File: src/rtl/mips_alu_pkg.sv
// Shared definitions for the MIPS execute unit: opcodes, MDU FSM states and
// the signed-overflow helper used by the combinational ALU.
package mips_alu_pkg;

    localparam int unsigned OP_AND  = 0;
    localparam int unsigned OP_OR   = 1;
    localparam int unsigned OP_ADD  = 2;
    localparam int unsigned OP_SLT  = 3;
    localparam int unsigned OP_SLL  = 4;
    localparam int unsigned OP_SRL  = 5;
    localparam int unsigned OP_SUB  = 6;
    localparam int unsigned OP_SLTU = 7;
    localparam int unsigned OP_XOR  = 8;
    localparam int unsigned OP_NOR  = 9;
    localparam int unsigned OP_SRA  = 10;
    localparam int unsigned OP_MULT = 11;
    localparam int unsigned OP_MULTU = 12;
    localparam int unsigned OP_DIV  = 13;
    localparam int unsigned OP_DIVU = 14;

    typedef enum logic [1:0] {
        ST_IDLE = 2'd0,
        ST_CALC = 2'd1,
        ST_FIX  = 2'd2
    } mdu_state_e;

    // Overflow of an addition: operands agree in sign, sum disagrees.
    function automatic logic add_ovf(input logic a_msb, input logic b_msb, input logic s_msb);
        return (a_msb == b_msb) && (s_msb != a_msb);
    endfunction

endpackage

File: src/rtl/mips_alu_mdu_if.sv
// Execute-unit bus: operands/opcode/start from control, results and the
// MDU handshake back. master = control side, slave = execute unit.
interface mips_alu_mdu_if #(
    parameter int unsigned WIDTH = 32,
    parameter int unsigned SH_W  = $clog2(WIDTH),
    parameter int unsigned OP_W  = 4
);
    logic [WIDTH-1:0] in0;
    logic [WIDTH-1:0] in1;
    logic [OP_W-1:0]  alu_ctrl;
    logic [SH_W-1:0]  shamt;
    logic             var_shift;
    logic             start;
    logic [WIDTH-1:0] alu_result;
    logic             zero;
    logic             overflow;
    logic             busy;
    logic             done;
    logic [WIDTH-1:0] hi;
    logic [WIDTH-1:0] lo;

    modport master (
        output in0, in1, alu_ctrl, shamt, var_shift, start,
        input  alu_result, zero, overflow, busy, done, hi, lo
    );

    modport slave (
        input  in0, in1, alu_ctrl, shamt, var_shift, start,
        output alu_result, zero, overflow, busy, done, hi, lo
    );
endinterface

File: src/rtl/mips_mdu_iter.sv
// Iterative multiply/divide unit with HI/LO registers.
// Ports: clk, rst_n; start/op launch MULT/MULTU/DIV/DIVU on operands a/b;
// busy while computing, done one-cycle pulse when hi/lo have been written.
module mips_mdu_iter
    import mips_alu_pkg::*;
#(
    parameter int unsigned WIDTH = 32,
    parameter int unsigned SH_W  = $clog2(WIDTH),
    parameter int unsigned OP_W  = 4
) (
    input  logic             clk,
    input  logic             rst_n,
    input  logic             start,
    input  logic [OP_W-1:0]  op,
    input  logic [WIDTH-1:0] a,
    input  logic [WIDTH-1:0] b,
    output logic             busy,
    output logic             done,
    output logic [WIDTH-1:0] hi,
    output logic [WIDTH-1:0] lo
);
    localparam int unsigned PW = 2 * WIDTH;

    mdu_state_e       state;
    logic [SH_W-1:0]  cnt;
    logic             div_r;
    logic             neg_q;
    logic             neg_r;
    logic [WIDTH-1:0] opnd;   // multiplicand or divisor magnitude
    logic [WIDTH-1:0] p_hi;   // partial product high / partial remainder
    logic [WIDTH-1:0] p_lo;   // multiplier bits / dividend-then-quotient bits

    logic             is_mdu, is_sgn, is_div, a_neg, b_neg;
    logic [WIDTH-1:0] a_mag, b_mag;
    logic [WIDTH:0]   mul_sum, div_shift, div_diff;
    logic [WIDTH-1:0] p_hi_n, p_lo_n, q_fix, r_fix;
    logic [PW-1:0]    prod, prod_fix;

    // Opcode decode and operand magnitudes for launch
    always_comb begin
        is_mdu = (op == OP_W'(OP_MULT)) || (op == OP_W'(OP_MULTU)) ||
                 (op == OP_W'(OP_DIV))  || (op == OP_W'(OP_DIVU));
        is_sgn = (op == OP_W'(OP_MULT)) || (op == OP_W'(OP_DIV));
        is_div = (op == OP_W'(OP_DIV))  || (op == OP_W'(OP_DIVU));
        a_neg  = is_sgn & a[WIDTH-1];
        b_neg  = is_sgn & b[WIDTH-1];
        a_mag  = a_neg ? -a : a;
        b_mag  = b_neg ? -b : b;
    end

    // One iteration: shift-add multiply or restoring shift-subtract divide
    always_comb begin
        mul_sum   = {1'b0, p_hi} + (p_lo[0] ? {1'b0, opnd} : '0);
        div_shift = {p_hi, p_lo[WIDTH-1]};
        div_diff  = div_shift - {1'b0, opnd};
        if (div_r) begin
            // Borrow out of the extra top bit means the divisor did not fit
            p_hi_n = div_diff[WIDTH] ? div_shift[WIDTH-1:0] : div_diff[WIDTH-1:0];
            p_lo_n = {p_lo[WIDTH-2:0], ~div_diff[WIDTH]};
        end else begin
            p_hi_n = mul_sum[WIDTH:1];
            p_lo_n = {mul_sum[0], p_lo[WIDTH-1:1]};
        end
    end

    // Sign fixups applied in FIX
    always_comb begin
        prod     = {p_hi, p_lo};
        prod_fix = neg_q ? -prod : prod;
        q_fix    = neg_q ? -p_lo : p_lo;
        r_fix    = neg_r ? -p_hi : p_hi;
    end

    // Control FSM and datapath registers
    always_ff @(posedge clk or negedge rst_n) begin
        if (!rst_n) begin
            state <= ST_IDLE;
            cnt   <= '0;
            busy  <= 1'b0;
            done  <= 1'b0;
            hi    <= '0;
            lo    <= '0;
            div_r <= 1'b0;
            neg_q <= 1'b0;
            neg_r <= 1'b0;
            opnd  <= '0;
            p_hi  <= '0;
            p_lo  <= '0;
        end else begin
            done <= 1'b0;
            case (state)
                ST_IDLE: begin
                    if (start && is_mdu) begin
                        div_r <= is_div;
                        neg_q <= a_neg ^ b_neg;
                        neg_r <= a_neg;
                        opnd  <= is_div ? b_mag : a_mag;
                        p_lo  <= is_div ? a_mag : b_mag;
                        p_hi  <= '0;
                        cnt   <= '0;
                        busy  <= 1'b1;
                        state <= ST_CALC;
                    end
                end
                ST_CALC: begin
                    p_hi <= p_hi_n;
                    p_lo <= p_lo_n;
                    cnt  <= cnt + SH_W'(1);
                    if (cnt == SH_W'(WIDTH - 1)) begin
                        cnt   <= '0;
                        state <= ST_FIX;
                    end
                end
                ST_FIX: begin
                    if (div_r) begin
                        hi <= r_fix;
                        lo <= q_fix;
                    end else begin
                        hi <= prod_fix[PW-1:WIDTH];
                        lo <= prod_fix[WIDTH-1:0];
                    end
                    done  <= 1'b1;
                    busy  <= 1'b0;
                    state <= ST_IDLE;
                end
                default: state <= ST_IDLE;
            endcase
        end
    end

endmodule

File: src/rtl/mips_alu_mdu.sv
// MIPS execute unit: single-cycle ALU plus iterative multiply/divide.
// Ports: clk, rst_n; bus (slave) carries in0/in1/alu_ctrl/shamt/var_shift/
// start in, and alu_result/zero/overflow (combinational) plus
// busy/done/hi/lo (registered) out.
module mips_alu_mdu
    import mips_alu_pkg::*;
#(
    parameter int unsigned WIDTH = 32,
    parameter int unsigned SH_W  = $clog2(WIDTH),
    parameter int unsigned OP_W  = 4
) (
    input  logic           clk,
    input  logic           rst_n,
    mips_alu_mdu_if.slave  bus
);
    logic [SH_W-1:0]  sh_amt;
    logic [WIDTH-1:0] sum, diff, res;
    logic             ovf;

    // Combinational ALU; independent of the MDU state
    always_comb begin
        sh_amt = bus.var_shift ? bus.in0[SH_W-1:0] : bus.shamt;
        sum    = bus.in0 + bus.in1;
        diff   = bus.in0 - bus.in1;
        res    = '0;
        ovf    = 1'b0;
        case (bus.alu_ctrl)
            OP_W'(OP_AND):  res = bus.in0 & bus.in1;
            OP_W'(OP_OR):   res = bus.in0 | bus.in1;
            OP_W'(OP_ADD): begin
                res = sum;
                ovf = add_ovf(bus.in0[WIDTH-1], bus.in1[WIDTH-1], sum[WIDTH-1]);
            end
            OP_W'(OP_SLT):  res = {{(WIDTH-1){1'b0}}, $signed(bus.in0) < $signed(bus.in1)};
            OP_W'(OP_SLL):  res = bus.in1 << sh_amt;
            OP_W'(OP_SRL):  res = bus.in1 >> sh_amt;
            OP_W'(OP_SUB): begin
                res = diff;
                // Subtraction is in0 + ~in1 + 1, so the effective addend sign is inverted
                ovf = add_ovf(bus.in0[WIDTH-1], ~bus.in1[WIDTH-1], diff[WIDTH-1]);
            end
            OP_W'(OP_SLTU): res = {{(WIDTH-1){1'b0}}, bus.in0 < bus.in1};
            OP_W'(OP_XOR):  res = bus.in0 ^ bus.in1;
            OP_W'(OP_NOR):  res = ~(bus.in0 | bus.in1);
            OP_W'(OP_SRA):  res = WIDTH'($signed(bus.in1) >>> sh_amt);
            default:        res = '0;
        endcase
    end

    assign bus.alu_result = res;
    assign bus.zero       = (res == '0);
    assign bus.overflow   = ovf;

    mips_mdu_iter #(
        .WIDTH (WIDTH),
        .SH_W  (SH_W),
        .OP_W  (OP_W)
    ) u_mdu (
        .clk   (clk),
        .rst_n (rst_n),
        .start (bus.start),
        .op    (bus.alu_ctrl),
        .a     (bus.in0),
        .b     (bus.in1),
        .busy  (bus.busy),
        .done  (bus.done),
        .hi    (bus.hi),
        .lo    (bus.lo)
    );

endmodule
File: src/flat_wrapper.sv
// flat-port wrapper written by rule: the top's interface ports become plain ports
module mips_alu_mdu_flat import mips_alu_pkg::*;
#(
    parameter int unsigned WIDTH = 32,
    parameter int unsigned SH_W  = $clog2(WIDTH),
    parameter int unsigned OP_W  = 4
)
  (clk, rst_n, bus_in0, bus_in1, bus_alu_ctrl, bus_shamt, bus_var_shift, bus_start, bus_alu_result, bus_zero, bus_overflow, bus_busy, bus_done, bus_hi, bus_lo);
  mips_alu_mdu_if #(.WIDTH(WIDTH), .SH_W(SH_W), .OP_W(OP_W)) bus_i ();
  input  logic clk;
  input  logic rst_n;
  input wire logic [$bits(bus_i.in0)-1:0] bus_in0;
  input wire logic [$bits(bus_i.in1)-1:0] bus_in1;
  input wire logic [$bits(bus_i.alu_ctrl)-1:0] bus_alu_ctrl;
  input wire logic [$bits(bus_i.shamt)-1:0] bus_shamt;
  input wire logic [$bits(bus_i.var_shift)-1:0] bus_var_shift;
  input wire logic [$bits(bus_i.start)-1:0] bus_start;
  output wire logic [$bits(bus_i.alu_result)-1:0] bus_alu_result;
  output wire logic [$bits(bus_i.zero)-1:0] bus_zero;
  output wire logic [$bits(bus_i.overflow)-1:0] bus_overflow;
  output wire logic [$bits(bus_i.busy)-1:0] bus_busy;
  output wire logic [$bits(bus_i.done)-1:0] bus_done;
  output wire logic [$bits(bus_i.hi)-1:0] bus_hi;
  output wire logic [$bits(bus_i.lo)-1:0] bus_lo;
  assign bus_i.in0 = bus_in0;
  assign bus_i.in1 = bus_in1;
  assign bus_i.alu_ctrl = bus_alu_ctrl;
  assign bus_i.shamt = bus_shamt;
  assign bus_i.var_shift = bus_var_shift;
  assign bus_i.start = bus_start;
  assign bus_alu_result = bus_i.alu_result;
  assign bus_zero = bus_i.zero;
  assign bus_overflow = bus_i.overflow;
  assign bus_busy = bus_i.busy;
  assign bus_done = bus_i.done;
  assign bus_hi = bus_i.hi;
  assign bus_lo = bus_i.lo;
  mips_alu_mdu #(.WIDTH(WIDTH), .SH_W(SH_W), .OP_W(OP_W)) u_core (.clk(clk), .rst_n(rst_n), .bus(bus_i));
endmodule
File: config.mk
export PLATFORM = ihp-sg13g2
export DESIGN_NAME = mips_alu_mdu_flat
export DESIGN_NICKNAME = d
export VERILOG_FILES = /design/src/rtl/mips_alu_pkg.sv /design/src/rtl/mips_alu_mdu_if.sv /design/src/rtl/mips_mdu_iter.sv /design/src/rtl/mips_alu_mdu.sv /design/src/flat_wrapper.sv
export SDC_FILE = /design/constraint.sdc
export NUM_CORES = 1
export LEC_CHECK = 0
export ABC_AREA = 1
export BUFFER_PORTS_ARGS = -buffer_cell sg13g2_buf_2
export CORE_MARGIN = 20
export CORE_UTILIZATION = 50
export CTS_CLUSTER_SIZE = 5
export DETAILED_ROUTE_END_ITERATION = 8
export GPL_ROUTABILITY_DRIVEN = 0
export GPL_TIMING_DRIVEN = 0
export PLACE_DENSITY = 0.68
export SETUP_SLACK_MARGIN = 0.1
export SYNTH_ARGS = -nofsm -noshare
export SYNTH_HDL_FRONTEND = slang
export SYNTH_SLANG_ARGS = --single-unit
File: constraint.sdc
create_clock -name clk -period 6.1 [get_ports clk]
set_input_delay 0 -clock clk [delete_from_list [all_inputs] [get_ports clk]]
set_output_delay 0 -clock clk [all_outputs]
set_load 0.01 [all_outputs]
==> impl_results.md, run 1 <==
* R2R Path Start: u_core.u_mdu.p_lo[0]$_DFFE_PN0P_
* # resized after CTS at 0
* DRC errors left at 0
* Crit start category: primary input
* Vias/cell at 6.629
* Core area at about 75000 µm²
* Post-DRT Antenna Nets at 0
* Fin Setup TNS at 0 ns
* Area of the multi-input gates at around 25000 µm²
* Congestion Overflow GR at 0
* Critical path class: primary input to output pin
* Leakage Power at roughly 2.2 µW
* WL Metal2 at 56070 µm
* CTS Sinks at between 150 and 200
* Starting Density at 0.5098
* Skew final at 0.01233 ns
* Reg power frac at 0.306
* Register area at around 8400 µm²
* Yosys cell types at 37
* CP dominant cell by count: buf_1
* P&R area growth vs syn at 11.34%
* Gate power share at 0.547
* Avg WL per Cell at between 30 and 40 µm
* Final Hold Fails at 0
* Syn Nets at roughly 3700
* Final setup vio count at 0
* Pins over their fanout limit at 1
* Min cycle time layout at between 5 and 6 ns
* CP required at roughly 6.1 ns
* Io pins at between 150 and 200
* Max Cap Violations at 0
* Number of global-route vias before repair at 24244
* CTS clk-pin slew, worst paths at about 0.030 ns
* Metal3 wire len at 49960 µm
* Drt first-iter violations at between 2000 and 2500
* DIE AREA at approximately 100000 µm²
* Max-Slew Margin vs Limit at 0.8196
* Ant diodes at 0
* Clk pwr share at 0.146
* RSZ-0062 raised after global routing: no
* Die Height at 317.0 µm
* Hold Path Cell Cnt at 3
* Dpl hpwl at around 100000 µm
* Tapcells at 0
* WL final at 122200 µm
* FF-to-FF path depth at 40
* Largest net degree at the start of global routing at 17
* VDD IR max at 0.01173 V
* Count leader, synth: nand2_1
* #FFs+latches synth at 172
* Crit path DAT at between 5 and 6 ns
* Final nets at about 4000
* Layout cell share with drive strength beyond 1 at 0.09609
* Yosys top cell by area: dfrbpq_1
* Post-synth top area share at 0.2197
* Initial antenna violation count at 0
* Net Sw Frac at 0.4188
* Netlist Area Pre-Place at approximately 38000 µm²
* Net Sw Power at 3388 µW
* Yosys Warn Count at 1
* Metal4 Wirelength at roughly 16000 µm
* Sink of the worst hold path: u_core.u_mdu.opnd[16]$_DFFE_PN0P_
* CTS tree: done
* Synth top area cells: dfrbpq_1 (22%), nand2_1 (11%), nor2_1 (9.1%), a21oi_1 (8.8%), o21ai_1 (8.8%)
* Hold bufs inserted after CTS at 21
* FF-to-FF setup slack at around 1.9 ns
* Final instance area at about 43000 µm²
* Setup Buffers After CTS at 0
* H-tree level count at 5
* Latest clock arrival within the worst-skew pair at 0.38 ns
* First-pass GRT wire length at ~180000 µm
* DR pass1 iterations at 5
* Slew Viols, Final at 0
* Worst hold path startpoint: bus_in1[16]
* CTS Root Cell: buf_8
* Fill count at 4688
* Upper clock frequency limit at around 0.2 GHz
* Placed Instance Area at a little over 40000 µm²
* Post-Synthesis Cells at around 3600
* Via count at approximately 26000
* Overall global routing resource usage at 0.1528
* Max clock buf depth at 3
* Die Wd at between 300 and 400 µm
* Slew @ Worst Pin at approximately 0.45 ns
* Cell internal pwr at about 4700 µW
* RR Endpoint: u_core.u_mdu.hi[29]$_DFFE_PN0P_
* Cell row count at 72
* Post-synthesis sequential area ratio at 0.2197
* Post-synth top cells: nand2_1 (593), nor2_1 (479), inv_1 (378)
* Worst path slowest cell: dlygate4sd3_1
* Failing checks: fanout limit
* Post-Syn Area per Cell at 10.66 µm²
* TritonCTS buffer count at between 40 and 50
* Tcrit/Tclk final at 0.8340
* CP Capture Type: output pin
* Outcome: complete, but fails checks
* Cell Pwr Density at 189.4 nW/µm²
* Crit Path Max Fanout at 8
* PortBufs at roughly 120
* Max stage delay on crit path at 0.37 ns
* Hold crit path type: primary input to flip-flop
* Top FF cell, synth: dfrbpq_1
[worst max-delay path by stage]
stage	to	slack, ns	from
finish	bus_zero	1.01	bus_in0[0]
global route	bus_zero	0.65	bus_in0[0]
CTS	bus_zero	1.10	bus_in0[0]
detailed placement	bus_zero	1.43	bus_var_shift
global placement	bus_zero	1.78	bus_var_shift
floorplan	u_core.u_mdu.hi[29]$_DFFE_PN0P_	2.99	u_core.u_mdu.p_lo[1]$_DFFE_PN0P_
[area by class of cell]
type / instances / share of cell area
multi-input combinational: 2727 / 0.5750
sequential: 172 / 0.1973
buffer: 274 / 0.06801
timing repair buffer: 326 / 0.06508
inverter: 426 / 0.05782
clock buffer: 49 / 0.03522
clock inverter: 12 / 0.001529
[critical path, delay by kind of cell]
kind                   cells  cell delay [ns]
AND/OR/NAND/NOR           15             1.89
buffers and inverters     14             2.28
AO/OA/AOI/OAI              6             0.92
[kinds of logic (layout without fill, tap and decap cells)]
group,after synthesis,in the layout,share of synthesized area
compound gates,912,912,0.2276
simple gates,1641,1641,0.3453
flops,172,172,0.2197
mux,15,15,0.007096
buf+inv,700,1087,0.1401
xor+xnor,159,159,0.06017
[power by group through the flow]
stage	sequential [µW]	combinational [µW]	clock, µW
floorplan	2470	2940	0
global placement	2490	4130	0
detailed placement	2490	4320	0
CTS	2480	4370	1180
global route	2520	4860	1240
finish	2480	4430	1180
[state kept, by name, indices dropped and copies added, names as in the netlist, 2 cells and up]
| register | flops |
|---|---|
| u_core.u_mdu.cnt | 5 |
| u_core.u_mdu.opnd | 32 |
| u_core.u_mdu.p_hi | 32 |
| u_core.u_mdu.p_lo | 32 |
| u_core.u_mdu.hi | 32 |
| u_core.u_mdu.state | 2 |
| u_core.u_mdu.lo | 32 |
[stage by stage]
| stage | util | hold WS (ns) | setup slack [ns] | std cells | total power (µW) |
|---|---|---|---|---|---|
| CTS | 0.5673 | 0.001415 | 1.100 | 3984 | 8028 |
| finish | 0.5676 | 0.02325 | 1.013 | 3986 | 8090 |
| global placement | 0.5240 | 0.2193 | 1.783 | 3717 | 6617 |
| global route | 0.5676 | 0.01602 | 0.6547 | 3986 | 8613 |
| detailed placement | 0.5419 | 0.2288 | 1.433 | 3902 | 6814 |
| floorplan | - | 0.09701 | 2.987 | 3599 | 5412 |
[layer usage]
layer   share of wire  vias to the layer above  global-route usage
Metal3           0.41                     1571              0.2238
Metal1              -                    12592                   -
Metal4           0.13                       57             0.02452
Metal2           0.46                    12202              0.3816
Metal5         0.0022                        -                   0
[placed cells by master, fill, tap and decap left out, types with 15 or more instances in the layout]
| master | instances |
|---|---|
| mux2_1 | 15 |
| nor2_2 | 35 |
| a22oi_1 | 114 |
| buf_8 | 69 |
| inv_1 | 390 |
| buf_2 | 127 |
| nor2_1 | 479 |
| nor3_1 | 56 |
| buf_16 | 20 |
| nor2b_1 | 55 |
| dfrbpq_1 | 172 |
| buf_1 | 389 |
| xor2_1 | 16 |
| a21oi_1 | 374 |
| nand2_1 | 593 |
| xnor2_1 | 143 |
| nand3_1 | 199 |
| nand2b_1 | 110 |
| buf_4 | 20 |
| o21ai_1 | 371 |
| nand4_1 | 20 |
| inv_2 | 39 |
| a21o_1 | 19 |
| a221oi_1 | 28 |
| nand2_2 | 50 |
| dlygate4sd3_1 | 22 |
No activity file was read; power rests on OpenSTA's default activity.
==> run 2: changes to the inputs <==
--- a/config.mk
+++ b/config.mk
@@ -5,7 +5,7 @@
 export SDC_FILE = /design/constraint.sdc
 export NUM_CORES = 1
 export LEC_CHECK = 0
-export ABC_AREA = 1
+export ABC_AREA = 0
 export BUFFER_PORTS_ARGS = -buffer_cell sg13g2_buf_2
 export CORE_MARGIN = 20
 export CORE_UTILIZATION = 50
@@ -13,7 +13,7 @@
 export DETAILED_ROUTE_END_ITERATION = 8
 export GPL_ROUTABILITY_DRIVEN = 0
 export GPL_TIMING_DRIVEN = 0
-export PLACE_DENSITY = 0.68
+export PLACE_DENSITY = 0.7
 export SETUP_SLACK_MARGIN = 0.1
 export SYNTH_ARGS = -nofsm -noshare
 export SYNTH_HDL_FRONTEND = slang
==> constraint.sdc (replaced) <==
create_clock -name clk -period 4.5 [get_ports clk]
set_input_delay 0 -clock clk [delete_from_list [all_inputs] [get_ports clk]]
set_output_delay 0 -clock clk [all_outputs]
set_load 0.01 [all_outputs]
==> run 2 against run 1 <==
Global-route usage up 1.5 points. Largest cell class unchanged. Largest power group unchanged. Via count up 22%. The run still ends with fanout limit unresolved. Synthesized area up 20%. Synthesized cell count up 8.4%.
==> impl_results.md, run 2 <==
* Die Wd at 343.3 µm
* Failing checks: fanout limit
* CTS Root Cell: buf_16
* Worst path slowest cell: a221oi_1
* Final Hold Fails at 0
* Reg power frac at 0.238
* Crit Path Max Fanout at 8
* Vias/cell at approximately 7.3
* Post-DRT Antenna Nets at 0
* Clk pwr share at 0.170
* Layout cell share with drive strength beyond 1 at 0.08107
* Pins over their fanout limit at 1
* Cell internal pwr at approximately 7600 µW
* Most frequent cells in the layout: buf_1 (746), o21ai_1 (499), nand2_1 (426)
* Upper clock frequency limit at approximately 0.23 GHz
* Avg WL per Cell at between 30 and 40 µm
* Tapcells at 0
* CTS tree: done
* DRC errors left at 0
* Skew final at between 0.01 and 0.015 ns
* CTS clk-pin slew, worst paths at 0.02 ns
* CTS Sinks at around 170
* VDD IR max at about 0.0071 V
* Max Cap Violations at 0
* Max clock buf depth at 3
* Die Height at 343.3 µm
* Tcrit/Tclk final at 0.9551
* Yosys top cell by area: dfrbpq_1
* Max-Slew Margin vs Limit at 0.7744
* Latest clock arrival within the worst-skew pair at roughly 0.3 ns
* Post-synth top area share at 0.1832
* Slew @ Worst Pin at around 0.57 ns
* DIE AREA at 117800 µm²
* Net Sw Power at approximately 5300 µW
* PortBufs at between 100 and 150
* Cell Pwr Density at 250.5 nW/µm²
* DR pass1 iterations at 6
* Post-Synthesis Cells at roughly 3900
* CP Capture Type: output pin
* Area of the multi-input gates at 32090 µm²
* Final setup vio count at 0
* Overall global routing resource usage at 0.1680
* Congestion Overflow GR at 0
* Final nets at 4483
* Crit path cell chain: buf_1 > mux2_1 > buf_1 > buf_4 > buf_2 > buf_4 > buf_2 > buf_4 > buf_1 > a21oi_1 > mux2_1 > nand3_1 > nand4_1 > a221oi_1 > nand4_1 > nor4_2 > nand2_1 > or4_1 > nor4_1 > nand4_1 > or4_1 > a21o_1 > nor4_2 > buf_2
* Yosys cell types at 39
* Min cycle time layout at 4.298 ns
* RSZ-0062 raised after global routing: no
* Largest net degree at the start of global routing at 17
* TritonCTS buffer count at 49
* Final hold slack at approximately 0.08 ns
* Crit start category: primary input
* Post-Syn Area per Cell at 11.79 µm²
* Tot Pwr at about 13000 µW
* WL final at between 150000 and 200000 µm
* #FFs+latches synth at about 170
* Crit path DAT at 4.30 ns
* Drt first-iter violations at 3539
* Dpl hpwl at approximately 130000 µm
* Commonest non-fill, non-tap cell in the layout: buf_1
* Ant diodes at 0
* Netlist Area Pre-Place at 45990 µm²
* Fin Setup TNS at 0 ns
* Leakage Power at 2.650 µW
* Gate power share at 0.592
* Post-synth top cells: o21ai_1 (499), nand2_1 (426), buf_1 (415)
* H-tree level count at 5
* Io pins at approximately 180
* Slew Viols, Final at 0
* Count leader, synth: o21ai_1
* Net Sw Frac at 0.4113
* Post-synthesis sequential area ratio at 0.1832
* Hold crit path type: primary input to flip-flop
* Max stage delay on crit path at between 0.3 and 0.4 ns
* CP required at 4.50 ns
* Top FF cell, synth: dfrbpq_1
* Initial antenna violation count at 0
* Fill count at 5399
* Yosys Warn Count at 1
* P&R area growth vs syn at 12.66%
* First-pass GRT wire length at approximately 230000 µm
* Synth top area cells: dfrbpq_1 (18%), o21ai_1 (9.8%), nand2_1 (6.7%), xnor2_1 (6.6%), buf_1 (6.6%)
* Cell row count at 79
* Register area at 8426 µm²
* Number of global-route vias before repair at 29548
* Critical path class: primary input to output pin
* Core area at 90450 µm²
* Via count at about 32000
* Syn Nets at roughly 4000
* Starting Density at 0.5085
* Outcome: complete, but fails checks
==> run 2: metrics by stage <==
| step | util | instance area [µm²] | setup slack (ns) | instances |
|---|---|---|---|---|
| 2_1_floorplan | - | 45990 | 1.859 | 3901 |
| 3_3_place_gp | 0.5201 | 47040 | 0.6073 | 4017 |
| 3_5_place_dp | 0.5471 | 49490 | -0.01317 | 4354 |
| 4_1_cts | 0.5726 | 51790 | 0.1281 | 4416 |
| 5_1_grt | 0.5729 | 51810 | 0.1650 | 4416 |
| 6_report | 0.5729 | 51810 | 0.2022 | 4416 |
==> run 2: routing by layer <==
layer | up-vias | wire, µm | GRT usage
Metal5 | - | 2465 | 0.004582
Metal4 | 262 | 23840 | 0.03978
Metal3 | 2448 | 64200 | 0.2503
Metal2 | 14836 | 65980 | 0.3958
Metal1 | 14605 | - | -
==> run 2: final cells by class <==
cell class / count / area share
Buffer: 557 / 0.09234
Clock buffer: 49 / 0.04290
Clock inverter: 12 / 0.001261
Inverter: 127 / 0.01341
Multi-Input combinational cell: 3045 / 0.6194
Sequential cell: 172 / 0.1626
Timing Repair Buffer: 454 / 0.06804
==> run 2: critical path: cells and delay by family <==
kind / cells / cell delay, ns
multiplexers: 2 / 0.33
AO/OA/AOI/OAI: 3 / 0.64
buffers and inverters: 9 / 1.47
AND/OR/NAND/NOR: 10 / 1.83
==> run 2: cells by family (layout without fill, tap and decap cells) <==
family / count (synthesis) / after routing / synth area share
simple gates: 1473 / 1473 / 0.2777
flops: 172 / 172 / 0.1832
mux: 179 / 179 / 0.08539
compound gates: 1077 / 1077 / 0.2348
buf+inv: 684 / 1199 / 0.1192
xor+xnor: 316 / 316 / 0.09975
==> run 2: worst paths after layout <==
path	startpoint	to	slack (ns)	cells past startpoint
max in group asynchronous	rst_n	u_core.u_mdu.p_lo[6]$_DFFE_PN0P_	3.38	6
worst min register to register	u_core.u_mdu.hi[21]$_DFFE_PN0P_	u_core.u_mdu.hi[21]$_DFFE_PN0P_	0.28	2
worst max register to register	u_core.u_mdu.opnd[3]$_DFFE_PN0P_	u_core.u_mdu.p_hi[8]$_DFFE_PN0P_	0.73	23
worst min-delay path	bus_in0[0]	u_core.u_mdu.opnd[0]$_DFFE_PN0P_	0.08	4
worst max-delay path	bus_var_shift	bus_zero	0.20	24
min in group asynchronous	rst_n	u_core.u_mdu.p_hi[27]$_DFFE_PN0P_	0.32	3
==> run 2: power groups by stage <==
stage	sequential [µW]	clock, µW	combinational [µW]
after global routing	3120	2280	8320
after global placement	3100	0	7090
after CTS	3080	2210	7530
after floorplan	3100	0	5390
after detailed placement	3100	0	7480
final	3080	2200	7690
==> run 2: repair_timing <==
item | 4_1_cts | 5_1_grt
gates resized for setup | 2 | 5
endpoints found under the hold margin | 1 | 0
setup buffers | 0 | 0
setup endpoints to repair | 1 | 1
hold buffers | 1 | 0
==> run 3: changes to the inputs <==
--- a/config.mk
+++ b/config.mk
@@ -17,4 +17,5 @@
 export SETUP_SLACK_MARGIN = 0.1
 export SYNTH_ARGS = -nofsm -noshare
 export SYNTH_HDL_FRONTEND = slang
+export SYNTH_HIERARCHICAL = 1
 export SYNTH_SLANG_ARGS = --single-unit
==> run 3 against run 2 <==
The run still ends with fanout limit unresolved. Clock power is essentially flat. Worst hold slack worse by 0.061 ns. Final area grew 2.3%. Sequential power down 4%. Cell count increased by 0.82%. Synthesized cell count stayed put. Die area rose by 1.6%. Via count fell by 1.3%. Critical path type unchanged. Critical endpoint unchanged.
==> impl_results.md, run 3 <==
* Tcrit/Tclk final at 0.9392
* VDD IR max at 0.009330 V
* #FFs+latches synth at approximately 170
* Final setup vio count at 0
* TritonCTS buffer count at 49
* CTS clk-pin slew, worst paths at around 0.020 ns
* Post-Synthesis Cells at 3901
* Max Cap Violations at 0
* Slew @ Worst Pin at 0.4582 ns
* Commonest non-fill, non-tap cell in the layout: buf_1
* FF-to-FF path depth at 22
* Sink of the worst hold path: u_core/u_mdu/opnd[0]$_DFFE_PN0P_
* RR Endpoint: u_core/u_mdu/p_hi[22]$_DFFE_PN0P_
* Via count at 31732
* Largest net degree at the start of global routing at 17
* Post-synthesis sequential area ratio at 0.1800
* CTS Root Cell: buf_16
* Io pins at about 180
* Final Hold Fails at 0
* Worst hold path startpoint: bus_in0[0]
* Crit Path Max Fanout at 8
* Cell row count at 80
* Crit path DAT at 4.23 ns
* Overall global routing resource usage at 0.1647
* Die Height at about 350 µm
* Crit start category: primary input
* Yosys Warn Count at 5
* Hold crit path type: primary input to flip-flop
* Vias/cell at approximately 7
* Tapcells at 0
* P&R area growth vs syn at 13.21%
* Ant diodes at 0
* R2R Path Start: u_core/u_mdu/p_hi[0]$_DFFE_PN0P_
* Avg WL per Cell at approximately 35 µm
* CP Capture Type: output pin
* Dpl hpwl at ~130000 µm
* Leakage Power at ~2.7 µW
* Hold Path Cell Cnt at 4
* Fill count at 5414
* Core Util, Final at 0.5733
* Skew final at about 0.014 ns
* Congestion Overflow GR at 0
* Netlist Area Pre-Place at around 47000 µm²
* Core area at between 90000 and 100000 µm²
* Final instance area at between 50000 and 60000 µm²
* DIE AREA at 119700 µm²
* Initial antenna violation count at 0
* Slew Viols, Final at 0
* Max clock buf depth at 3
* RSZ-0062 raised after global routing: no
* Yosys top cell by area: dfrbpq_1
* Tot Pwr at 12630 µW
* Die Wd at about 350 µm
* First-pass GRT wire length at about 230000 µm
* Most frequent cells in the layout: buf_1 (681), o21ai_1 (509), nand2_1 (410)
* Final nets at ~4500
* Starting Density at 0.5064
* Latest clock arrival within the worst-skew pair at around 0.3 ns
* Post-synth top cells: o21ai_1 (509), nand2_1 (410), buf_1 (366)
* Critical path class: primary input to output pin
* Pins over their fanout limit at 1
* Min cycle time layout at around 4.2 ns
* Upper clock frequency limit at ~0.24 GHz
* Number of global-route vias before repair at a little under 30000
* Layout cell share with drive strength beyond 1 at 0.09636
* Fin Setup TNS at 0 ns
* PortBufs at 170
* WL final at about 160000 µm
* Top FF cell, synth: dfrbpq_1
* Post-synth top area share at 0.1800
* DRC errors left at 0
* Max-Slew Margin vs Limit at 0.8173
* CTS Sinks at 172
* Drt first-iter violations at about 3200
* FF-to-FF setup slack at 0.82 ns
* Setup Buffers After CTS at 0
* H-tree level count at 5
* Syn Nets at 3978
* Placed Instance Area at between 50000 and 60000 µm²
* Outcome: complete, but fails checks
* Yosys cell types at 39
* Failing checks: fanout limit
* Post-DRT Antenna Nets at 0
* DR pass1 iterations at 6
* Synth top area cells: dfrbpq_1 (18%), o21ai_1 (9.9%), nand2_1 (6.4%), mux2_1 (6.1%), xnor2_1 (5.9%)
* Count leader, synth: o21ai_1
* CP required at 4.50 ns
* Post-Syn Area per Cell at approximately 12 µm²
* CTS tree: done
* Cell Pwr Density at ~240 nW/µm²
run 3: cell types whose count changed in the layout (fill, tap and decap cells not counted), sizes merged, moves of 17 or more:
cell | previous run | this run
a221oi | 108 | 90
a22oi | 120 | 89
nand3 | 132 | 102
xnor2 | 209 | 191
and2 | 53 | 72
xor2 | 107 | 132
nor4 | 57 | 40
nand2b | 87 | 121
run 3: logic make-up (layout without fill, tap and decap cells):
kind of cell           count (synthesis)  in the layout  synth area share
XOR/XNOR                             323            323            0.1001
flip-flops                           172            172            0.1800
multiplexers                         208            208            0.1020
buffers and inverters                651           1202            0.1173
AND/OR/NAND/NOR                     1485           1485            0.2755
AO/OA/AOI/OAI                       1062           1062            0.2252
run 3: worst max path at each step:
| stage | start | to | slack [ns] | cells after the start |
|---|---|---|---|---|
| 6_report | bus_in0[1] | bus_zero | 0.27 | 23 |
| 2_1_floorplan | u_core/u_mdu/p_lo[0]$_DFFE_PN0P_ | u_core/u_mdu/hi[27]$_DFFE_PN0P_ | 1.96 | 21 |
| 3_5_place_dp | bus_in0[2] | bus_zero | 0.11 | 21 |
| 5_1_grt | bus_in0[1] | bus_zero | 0.14 | 23 |
| 3_3_place_gp | bus_in0[2] | bus_zero | 0.84 | 18 |
| 4_1_cts | bus_in0[1] | bus_zero | 0.20 | 22 |
run 3: power by group:
group	total, µW	switching, µW	internal (µW)
clock network	2220	636	1590
registers	2950	106	2850
logic	7450	4410	3040
run 3: layer usage:
layer | vias to the layer above | GRT usage | wire [µm]
Metal3 | 2200 | 0.2503 | 66660
Metal2 | 14706 | 0.3769 | 65800
Metal4 | 168 | 0.04774 | 24250
Metal5 | - | 0.001495 | 1214
Metal1 | 14658 | - | -
run 3: through the flow:
stage / hold slack (ns) / worst slack [ns] / instances
after floorplan: 0.09701 / 1.960 / 3901
after global placement: 0.2309 / 0.8381 / 4071
after detailed placement: 0.2319 / 0.1095 / 4387
after CTS: 0.001627 / 0.2009 / 4450
after global routing: 0.02239 / 0.1370 / 4452
final: 0.01878 / 0.2736 / 4452
run 3: final cells by class:
class / count / area (µm²) / share of cell area
multi-input cells: 3078 / 32920 / 0.6209
clock buffers: 49 / 2223 / 0.04193
inverters: 124 / 678.6 / 0.01280
plain buffers: 527 / 4812 / 0.09078
flip-flops and latches: 172 / 8426 / 0.1590
clock inverters: 12 / 65.32 / 0.001232
repair buffers: 490 / 3888 / 0.07335
run 3: worst max-delay path, stage by stage:
cell	delay, ns
buf_2	0.11
buf_4	0.13
buf_4	0.09
buf_1	0.19
mux2_1	0.15
buf_4	0.13
buf_8	0.11
buf_1	0.31
buf_4	0.24
buf_1	0.31
nor2_1	0.13
mux2_1	0.17
a21oi_1	0.09
or3_1	0.11
a21oi_1	0.14
nor4_1	0.23
nand4_1	0.26
nor4_2	0.27
nand4_1	0.42
nor4_1	0.23
nand4_1	0.17
nor4_2	0.11
buf_2	0.12
run 3: timing repair:
action | in CTS | in global routing
hold endpoints to repair | 3 | 0
endpoints found under the setup margin | 1 | 1
hold buffers | 2 | 0
pin swaps | 1 | 1
gates resized for setup | 1 | 3
